### src/rtl/jtag_tap_ctrl.sv
// jtag_tap_ctrl: IEEE 1149.1 TAP controller with the 16-state FSM, instruction register, decode, bypass and TDO mux.
// Optional macro TAP_STATE_PORT_EN exposes the raw state register on TAP_STATE using the standard 4-bit encoding.
module jtag_tap_ctrl #(
  parameter int                  IR_WIDTH   = 4,
  parameter logic [IR_WIDTH-1:0] IR_CAPTURE = 4'b0101,
  parameter logic [IR_WIDTH-1:0] IR_RESET   = 4'b0101
) (
  input  logic       TCK,
  input  logic       TRST,
  input  logic       TMS,
  input  logic       TDI,
  output logic       TDO,
  output logic       TDO_EN,
  output logic       ENABLE,
  output logic       CAPTUREDR,
  output logic       SHIFTDR,
  output logic       UPDATEDR,
  input  logic       BSR_TDO,
  input  logic       ID_REG_TDO,
  input  logic       USER_REG_TDO,
  output logic       BYPASS_SELECT,
  output logic       SAMPLE_SELECT,
  output logic       EXTEST_SELECT,
  output logic       INTEST_SELECT,
  output logic       RUNBIST_SELECT,
  output logic       CLAMP_SELECT,
  output logic       IDCODE_SELECT,
  output logic       USERCODE_SELECT,
  output logic       HIGHZ_SELECT
`ifdef TAP_STATE_PORT_EN
  ,
  output logic [3:0] TAP_STATE
`endif
);

`ifdef TAP_STATE_PORT_EN
  typedef enum logic [3:0] {
    TLR    = 4'hF, RTI    = 4'hC, SEL_DR = 4'h7, CAP_DR = 4'h6,
    SH_DR  = 4'h2, EX1_DR = 4'h1, PAU_DR = 4'h3, EX2_DR = 4'h0,
    UPD_DR = 4'h5, SEL_IR = 4'h4, CAP_IR = 4'hE, SH_IR  = 4'hA,
    EX1_IR = 4'h9, PAU_IR = 4'hB, EX2_IR = 4'h8, UPD_IR = 4'hD
  } state_t;
`else
  typedef enum logic [3:0] {
    TLR, RTI, SEL_DR, CAP_DR, SH_DR, EX1_DR, PAU_DR, EX2_DR,
    UPD_DR, SEL_IR, CAP_IR, SH_IR, EX1_IR, PAU_IR, EX2_IR, UPD_IR
  } state_t;
`endif

  localparam logic [IR_WIDTH-1:0] OP_EXTEST   = IR_WIDTH'(0);
  localparam logic [IR_WIDTH-1:0] OP_SAMPLE   = IR_WIDTH'(1);
  localparam logic [IR_WIDTH-1:0] OP_INTEST   = IR_WIDTH'(2);
  localparam logic [IR_WIDTH-1:0] OP_RUNBIST  = IR_WIDTH'(3);
  localparam logic [IR_WIDTH-1:0] OP_CLAMP    = IR_WIDTH'(4);
  localparam logic [IR_WIDTH-1:0] OP_IDCODE   = IR_WIDTH'(5);
  localparam logic [IR_WIDTH-1:0] OP_USERCODE = IR_WIDTH'(6);
  localparam logic [IR_WIDTH-1:0] OP_HIGHZ    = IR_WIDTH'(7);

  state_t              state;
  logic [IR_WIDTH-1:0] ir_sr;
  logic [IR_WIDTH-1:0] ir;
  logic                bypass;
  logic                dr_tdo;

  // Rising edge: state transitions, IR shift stage and bypass bit
  always_ff @(posedge TCK or posedge TRST) begin
    if (TRST) begin
      state  <= TLR;
      ir_sr  <= '0;
      bypass <= 1'b0;
    end else begin
      case (state)
        CAP_IR:  ir_sr  <= IR_CAPTURE;
        SH_IR:   ir_sr  <= {TDI, ir_sr[IR_WIDTH-1:1]};
        CAP_DR:  bypass <= 1'b0;
        SH_DR:   bypass <= TDI;
        default: ;
      endcase
      case (state)
        TLR:     state <= TMS ? TLR    : RTI;
        RTI:     state <= TMS ? SEL_DR : RTI;
        SEL_DR:  state <= TMS ? SEL_IR : CAP_DR;
        CAP_DR:  state <= TMS ? EX1_DR : SH_DR;
        SH_DR:   state <= TMS ? EX1_DR : SH_DR;
        EX1_DR:  state <= TMS ? UPD_DR : PAU_DR;
        PAU_DR:  state <= TMS ? EX2_DR : PAU_DR;
        EX2_DR:  state <= TMS ? UPD_DR : SH_DR;
        UPD_DR:  state <= TMS ? SEL_DR : RTI;
        SEL_IR:  state <= TMS ? TLR    : CAP_IR;
        CAP_IR:  state <= TMS ? EX1_IR : SH_IR;
        SH_IR:   state <= TMS ? EX1_IR : SH_IR;
        EX1_IR:  state <= TMS ? UPD_IR : PAU_IR;
        PAU_IR:  state <= TMS ? EX2_IR : PAU_IR;
        EX2_IR:  state <= TMS ? UPD_IR : SH_IR;
        UPD_IR:  state <= TMS ? SEL_DR : RTI;
        default: state <= TLR;
      endcase
    end
  end

  assign CAPTUREDR = (state == CAP_DR);
  assign SHIFTDR   = (state == SH_DR);
  assign UPDATEDR  = (state == UPD_DR);
  assign ENABLE    = (state inside {CAP_DR, SH_DR, EX1_DR, PAU_DR, EX2_DR, UPD_DR});

`ifdef TAP_STATE_PORT_EN
  assign TAP_STATE = state;
`endif

  always_comb begin
    BYPASS_SELECT   = 1'b0;
    SAMPLE_SELECT   = 1'b0;
    EXTEST_SELECT   = 1'b0;
    INTEST_SELECT   = 1'b0;
    RUNBIST_SELECT  = 1'b0;
    CLAMP_SELECT    = 1'b0;
    IDCODE_SELECT   = 1'b0;
    USERCODE_SELECT = 1'b0;
    HIGHZ_SELECT    = 1'b0;
    case (ir)
      OP_EXTEST:   EXTEST_SELECT   = 1'b1;
      OP_SAMPLE:   SAMPLE_SELECT   = 1'b1;
      OP_INTEST:   INTEST_SELECT   = 1'b1;
      OP_RUNBIST:  RUNBIST_SELECT  = 1'b1;
      OP_CLAMP:    CLAMP_SELECT    = 1'b1;
      OP_IDCODE:   IDCODE_SELECT   = 1'b1;
      OP_USERCODE: USERCODE_SELECT = 1'b1;
      OP_HIGHZ:    HIGHZ_SELECT    = 1'b1;
      default:     BYPASS_SELECT   = 1'b1;
    endcase
  end

  // CLAMP and HIGHZ fall through to the bypass bit along with undefined codes
  always_comb begin
    if (IDCODE_SELECT)
      dr_tdo = ID_REG_TDO;
    else if (USERCODE_SELECT)
      dr_tdo = USER_REG_TDO;
    else if (EXTEST_SELECT || SAMPLE_SELECT || INTEST_SELECT || RUNBIST_SELECT)
      dr_tdo = BSR_TDO;
    else
      dr_tdo = bypass;
  end

  // Falling edge: instruction update, TDO and its pad enable
  always_ff @(negedge TCK or posedge TRST) begin
    if (TRST) begin
      ir     <= IR_RESET;
      TDO    <= 1'b0;
      TDO_EN <= 1'b0;
    end else begin
      if (state == TLR)
        ir <= IR_RESET;
      else if (state == UPD_IR)
        ir <= ir_sr;
      if (state == SH_IR)
        TDO <= ir_sr[0];
      else if (state == SH_DR)
        TDO <= dr_tdo;
      TDO_EN <= (state == SH_IR) || (state == SH_DR);
    end
  end

endmodule

### config.mk
export PLATFORM = asap7
export DESIGN_NAME = jtag_tap_ctrl
export DESIGN_NICKNAME = d
export VERILOG_FILES = /design/src/rtl/jtag_tap_ctrl.sv
export SDC_FILE = /design/constraint.sdc
export NUM_CORES = 1
export LEC_CHECK = 0
export BUFFER_PORTS_ARGS = -buffer_cell BUFx2_ASAP7_75t_R
export CORE_MARGIN = 3
export CORE_UTILIZATION = 60
export CORNER = TC
export CTS_BUF_LIST = BUFx16f_ASAP7_75t_R
export CTS_CLUSTER_SIZE = 25
export DETAILED_ROUTE_END_ITERATION = 8
export PLACE_DENSITY = 0.92
export SLEW_MARGIN = 20
export SYNTH_ARGS = -nofsm -noshare
export SYNTH_HDL_FRONTEND = slang
export SYNTH_SLANG_ARGS = --single-unit
### constraint.sdc
# times in ps, capacitances in fF
create_clock -name TCK -period 505 [get_ports TCK]
set_clock_uncertainty 20 [all_clocks]
set_input_delay 101 -clock TCK [delete_from_list [all_inputs] [get_ports TCK]]
set_output_delay 101 -clock TCK [all_outputs]
set_load 2 [all_outputs]
==> impl_metrics.toml, run 1 <==
[outcome]
outcome = "finished with violations"
violations = "negative setup slack"

[yosys]
ys_seq_area_frac = 0.369
ys_ff_latch = 15
yosysMostFrequentCell = "INVx1"
netlist_instances = 122
netlist.area_leader.share = 0.369
synth_area_sq_um = 15.4
synth_cell_types = 29
ys_warn_count = 1
synth_top_cell_by_area = "DFFASRHQNx1"
synth.avg_cell_area_sq_um = 0.126
async_reset_ff_frac = 1.00
synthTopCellsByCount = "17 x INVx1, 16 x AND3x1, 15 x DFFASRHQNx1"
synth.area.top_cells = "DFFASRHQNx1 37%, AND3x1 9.1%, INVx1 4.8%, AO21x1 4.5%, OA211x2 4.5%"
synthFlopType = "DFFASRHQNx1"

[clock_tree]
cts.sinks = 15
hold_buffers = 0
cts_max_level = 1
clk_latency_ps = 37
numCtsBuffers = 3
cts_tree = "done"
clk_root_buffer_cell = "BUFx16f"
clockBufferDepth = 2
path_clk_slew_ps = 11

[route]
route.detailed.drc = 0
antenna_left = 0
detailroute.via_count = 1593
routed_wl_um = 565
drt-pass1-iter-count = 2
wl_per_cell_um = 2.63
drt_iter0_markers = 53
viasPerCell = 7.41

[timing]
tightest_slew_ps = 101
rsz0062_at_grt = "yes"
slew_violations = 0
tns_ps = -667
postLayoutSetupSlackWorst_ps = -78.4
setup_viol = 11
slew_headroom = 0.685
hold_viol = 0

[worst_setup_path]
path_max_fanout = 5
start_kind = "register"
slowest_stage = "DFFASRHQNx1"
worstSetupPathType = "reg -> out"
crit_required_ps = 384
path_cells = "AND2x2, AND3x2, BUFx6f"
slowest_delay_ps = 76
cp.arrival_ps = 462
cp-end-kind = "output port"

[grt]
gr-total-overflow = 0
first_global_vias = 1336
grt_max_degree = 17
grt_pass1_wl_um = 798
grtUsageTotal = 0.0512

[placement]
place_ws_ps = -23.0
numPortBuffers = 21
gp_congestion = 0.515
place_hpwl_um = 331

[layout]
fin_nets = 189
drive_above_1_share = 0.409
n_fill_cell = 63
diodes = 0
areaGrowthSynthToFinish_pct = 39.7
finalCoreUtilization = 0.934

[power]
p_per_area_nw_per_um2 = 16700
power_frac_seq = 0.218
p_int_mw = 0.208
switching_share = 0.422
p_leak_nw = 18.7
combPwrFrac = 0.593
p_total_mw = 0.360
vdd_drop_max_v = 0.00912
p_switching_mw = 0.152
power.share.clock = 0.189

[worst_hold_path]
hp-class = "reg -> reg"

[flow_run]
drv_cap = 0

[floorplan]
die_h_um = 11.1
io_pins = 22
core_sq_um = 23.1
num_rows = 17
start_util = 0.669
die_width_um = 11.1
die_area_sq_um = 123
==> registers in the layout, indices dropped and copies added, names as in the netlist <==
| register | flops |
|---|---|
| TDO | 1 |
| TDO_EN | 1 |
| bypass | 1 |
| ir | 4 |
| ir_sr | 4 |
| state | 4 |
==> cell type report <==
class / count / area, sq um / area share
Multi-Input combinational cell: 79 / 8.19 / 0.381
Clock buffer: 3 / 0.962 / 0.0447
Sequential cell: 15 / 5.69 / 0.264
Clock inverter: 7 / 0.379 / 0.0176
Inverter: 20 / 0.962 / 0.0447
Tap cell: 34 / 0.991 / 0.0460
Tie cell: 15 / 0.656 / 0.0305
Timing Repair Buffer: 42 / 3.70 / 0.172
==> path summary, 6_finish.rpt <==
kind | startpoint | end | slack, ps | depth (start not counted)
worst min register to register | ir_sr[1] | ir_sr[1] | 42 | 1
worst max register to register | state[0] | TDO | 9 | 5
worst min-delay path | ir_sr[1] | ir_sr[1] | 42 | 1
min in group asynchronous | TRST | state[1] | 67 | 2
worst max-delay path | ir[1] | IDCODE_SELECT | -78 | 3
max in group asynchronous | TRST | ir[0] | 106 | 2
==> repair_timing <==
action                                  in CTS  in global routing
resized for setup                            9                  1
endpoints found under the setup margin      11                 11
pin swaps                                    3                  2
setup buffers                                4                  3
==> metal layers <==
layer | routed length, um | GRT usage | part of all wire | vias up
M2 | 167 | 0.112 | 0.30 | 806
M7 | 0 | 0 | 0 | -
M6 | 0 | 0 | 0 | 0
M3 | 287 | 0.110 | 0.51 | 237
M5 | 8 | 0.00393 | 0.014 | 0
M4 | 102 | 0.0185 | 0.18 | 19
M1 | - | - | - | 531
==> through the flow <==
step | area (sq um) | instances | hold WS (ps)
2_1_floorplan | 16.1 | 136 | 36.8
3_3_place_gp | 19.5 | 201 | 39.2
3_5_place_dp | 19.5 | 201 | 41.0
4_1_cts | 21.3 | 213 | 41.7
5_1_grt | 21.5 | 215 | 43.2
6_report | 21.5 | 215 | 42.4
==> cells by family (layout without fill, tap and decap cells) <==
family,count (synthesis),in the layout,synth area share
flip-flops,15,15,0.369
other,1,15,0.00284
AO/OA/AOI/OAI,36,36,0.261
buffers and inverters,27,72,0.0974
AND/OR/NAND/NOR,43,43,0.270
==> worst max-delay path: cells and delay by family (launching register included) <==
family	cells	cell delay, ps
and+or+nand+nor	2	65
DFF	1	76
buffers and inverters	1	19
==> power by group through the flow <==
stage / clock [mW] / sequential [mW] / combinational (mW)
floorplan: 0.00315 / 0.0778 / 0.131
global placement: 0.00315 / 0.0762 / 0.181
detailed placement: 0.00315 / 0.0773 / 0.185
CTS: 0.0668 / 0.0770 / 0.201
global route: 0.0697 / 0.0786 / 0.218
finish: 0.0681 / 0.0783 / 0.213
==> placed cells by master, fill, tap and decap left out, types with 2 or more instances in the layout <==
cell type / netlist / layout
DFFASRHQNx1: 15 / 15
AND3x2: 1 / 2
OA21x2: 6 / 6
BUFx16f: 0 / 3
OR2x2: 2 / 2
AO21x1: 8 / 8
TIEHIx1: 1 / 15
INVx2: 4 / 6
OA211x2: 6 / 6
NOR2x1: 2 / 2
OR3x1: 8 / 8
INVx1: 17 / 20
BUFx6f: 0 / 4
BUFx3: 3 / 24
BUFx2: 2 / 14
OAI21x1: 5 / 5
OR4x1: 2 / 2
AO221x1: 2 / 2
NAND3x1: 2 / 2
AND3x1: 16 / 15
AO22x1: 2 / 2
AND2x2: 5 / 5
AOI21x1: 5 / 5
No activity file was read; power rests on OpenSTA's default activity.
==> inputs of run 2 (changes only) <==
--- a/config.mk
+++ b/config.mk
@@ -6,13 +6,15 @@
 export NUM_CORES = 1
 export LEC_CHECK = 0
 export BUFFER_PORTS_ARGS = -buffer_cell BUFx2_ASAP7_75t_R
+export CORE_ASPECT_RATIO = 0.5
 export CORE_MARGIN = 3
-export CORE_UTILIZATION = 60
+export CORE_UTILIZATION = 35
 export CORNER = TC
 export CTS_BUF_LIST = BUFx16f_ASAP7_75t_R
 export CTS_CLUSTER_SIZE = 25
 export DETAILED_ROUTE_END_ITERATION = 8
-export PLACE_DENSITY = 0.92
+export PLACE_DENSITY = 0.64
+export SETUP_SLACK_MARGIN = 15.0
 export SLEW_MARGIN = 20
 export SYNTH_ARGS = -nofsm -noshare
 export SYNTH_HDL_FRONTEND = slang
==> constraint.sdc (replaced) <==
# times in ps, capacitances in fF
create_clock -name TCK -period 500 [get_ports TCK]
set_clock_uncertainty 20 [all_clocks]
set_input_delay 100 -clock TCK [delete_from_list [all_inputs] [get_ports TCK]]
set_output_delay 100 -clock TCK [all_outputs]
set_load 2 [all_outputs]
==> run 2 against run 1 <==
  * The run still ends with negative setup slack unresolved
  * Clock power down 8.2%
  * Worst setup slack better by 6.7 ps
  * Utilization down 41 points
  * Critical path depth unchanged
  * Clock-buffer cell count unchanged
  * Sequential cell count unchanged
  * Final cell count down 2.8%
  * Final area down 1.8%
  * Largest cell class unchanged
==> impl_metrics.toml, run 2 (synthesized netlist as in run 1, its figures left out) <==
[outcome]
outcome = "finished with violations"
violations = "negative setup slack"

[layout]
final_area_sq_um = 21.2
fin_nets = 185
mostFrequentLayoutCells = "25 x BUFx3, 21 x INVx1, 15 x DFFASRHQNx1, 15 x TIEHIx1, 15 x AND3x1"
finalCoreUtilization = 0.524
regArea_sq_um = 5.69
n_fill_cell = 216
areaGrowthSynthToFinish_pct = 37.3
top_regs = "ir: 4 flops, ir_sr: 4 flops, state: 4 flops"
multi_input_area_sq_um = 8.30
final_common_cell = "BUFx3"
diodes = 0
drive_above_1_share = 0.390

[floorplan]
start_util = 0.382
die_width_um = 15.4
die_area_sq_um = 164
die_h_um = 10.7
num_rows = 16
io_pins = 22
core_sq_um = 40.4

[timing]
setup_viol = 10
rsz0062_at_grt = "yes"
tightest_slew_ps = 73.3
hold_viol = 0
slew_headroom = 0.771
slew_violations = 0
tns_ps = -585
postLayoutSetupSlackWorst_ps = -71.7

[clock_tree]
clk_latency_ps = 46
path_clk_slew_ps = 9
clockBufferDepth = 2
numCtsBuffers = 3
clk_root_buffer_cell = "BUFx16f"
cts_tree = "done"
cts_max_level = 1
cts.sinks = 15

[power]
p_per_area_nw_per_um2 = 15900
combPwrFrac = 0.582
power_frac_seq = 0.232
vdd_drop_max_v = 0.00423
p_switching_mw = 0.131
switching_share = 0.390
p_leak_nw = 18.1
power.share.clock = 0.186
p_int_mw = 0.205

[worst_hold_path]
hp-class = "reg -> reg"

[placement]
gp_congestion = 0.543
place_hpwl_um = 293
placed_area_sq_um = 19.5
numPortBuffers = 21

[worst_setup_path]
worstSetupPathType = "reg -> out"
cp.arrival_ps = 452
start_kind = "register"
path_max_fanout = 6
cp-end-kind = "output port"
crit_required_ps = 380

[grt]
grt_pass1_wl_um = 566
grt_max_degree = 17
first_global_vias = 1157
gr-total-overflow = 0
grtUsageTotal = 0.0263

[route]
route.detailed.drc = 0
routed_wl_um = 357
drt-pass1-iter-count = 4
drt_iter0_markers = 29
detailroute.via_count = 1303
antenna_left = 0
wl_per_cell_um = 1.71
viasPerCell = 6.23

[flow_run]
drv_cap = 0
run 2: cell count changes in the layout (fill, tap and decap cells not counted), sizes merged:
| cell | previous run | this run |
|---|---|---|
| BUF | 45 | 41 |
run 2: power by group through the flow:
stage	sequential (mW)	combinational, mW	clock, mW
after floorplan	0.0793	0.134	0.00318
after global placement	0.0783	0.184	0.00318
after detailed placement	0.0784	0.185	0.00318
after CTS	0.0777	0.197	0.0632
after global routing	0.0788	0.206	0.0651
final	0.0777	0.195	0.0625
run 2: worst paths after layout:
check / from / end / slack, ps / cells past startpoint
setup / recovery: ir[1] / IDCODE_SELECT / -72 / 3
hold / removal: ir_sr[1] / ir_sr[1] / 40 / 1
setup reg to reg: state[0] / ir[0] / 22 / 4
hold reg to reg: ir_sr[1] / ir_sr[1] / 40 / 1
max in group asynchronous: TRST / ir[2] / 119 / 2
min in group asynchronous: TRST / bypass / 60 / 2
run 2: stage by stage:
step                hold slack [ps]  cells  power [mW]  setup WS, ps
floorplan                      36.8    136       0.216         -11.2
global placement               40.5    198       0.265         -25.8
detailed placement             40.6    198       0.267         -27.6
CTS                            40.6    209       0.338         -71.8
global route                   42.8    209       0.350         -76.2
finish                         40.0    209       0.336         -71.7
run 2: timing repair:
| item | in CTS | in global routing |
|---|---|---|
| hold endpoints to repair | 0 | 0 |
| setup buffers | 2 | 0 |
| endpoints found under the setup margin | 11 | 11 |
| hold buffers | 0 | 0 |
| resized for setup | 14 | 0 |
| pin swaps | 2 | 2 |
run 2: layer usage:
layer / track usage / wire length, um
M4: 0.00897 / 29
M6: 0 / 0
M3: 0.0481 / 160
M7: 0 / 0
M2: 0.0592 / 148
M5: 0.0120 / 18
run 2: final cells by class:
cell class | instances | area share
repair buffers | 38 | 0.159
clock inverters | 7 | 0.0145
tie cells | 15 | 0.0310
flip-flops and latches | 15 | 0.269
multi-input cells | 79 | 0.392
well taps | 32 | 0.0441
clock buffers | 3 | 0.0455
inverters | 20 | 0.0455
run 2: worst max-delay path, cell delays in order, from the launching register on:
cell and delay (ps):
DFFASRHQNx1 73, AND2x2 30, AND3x2 33, BUFx6f 19
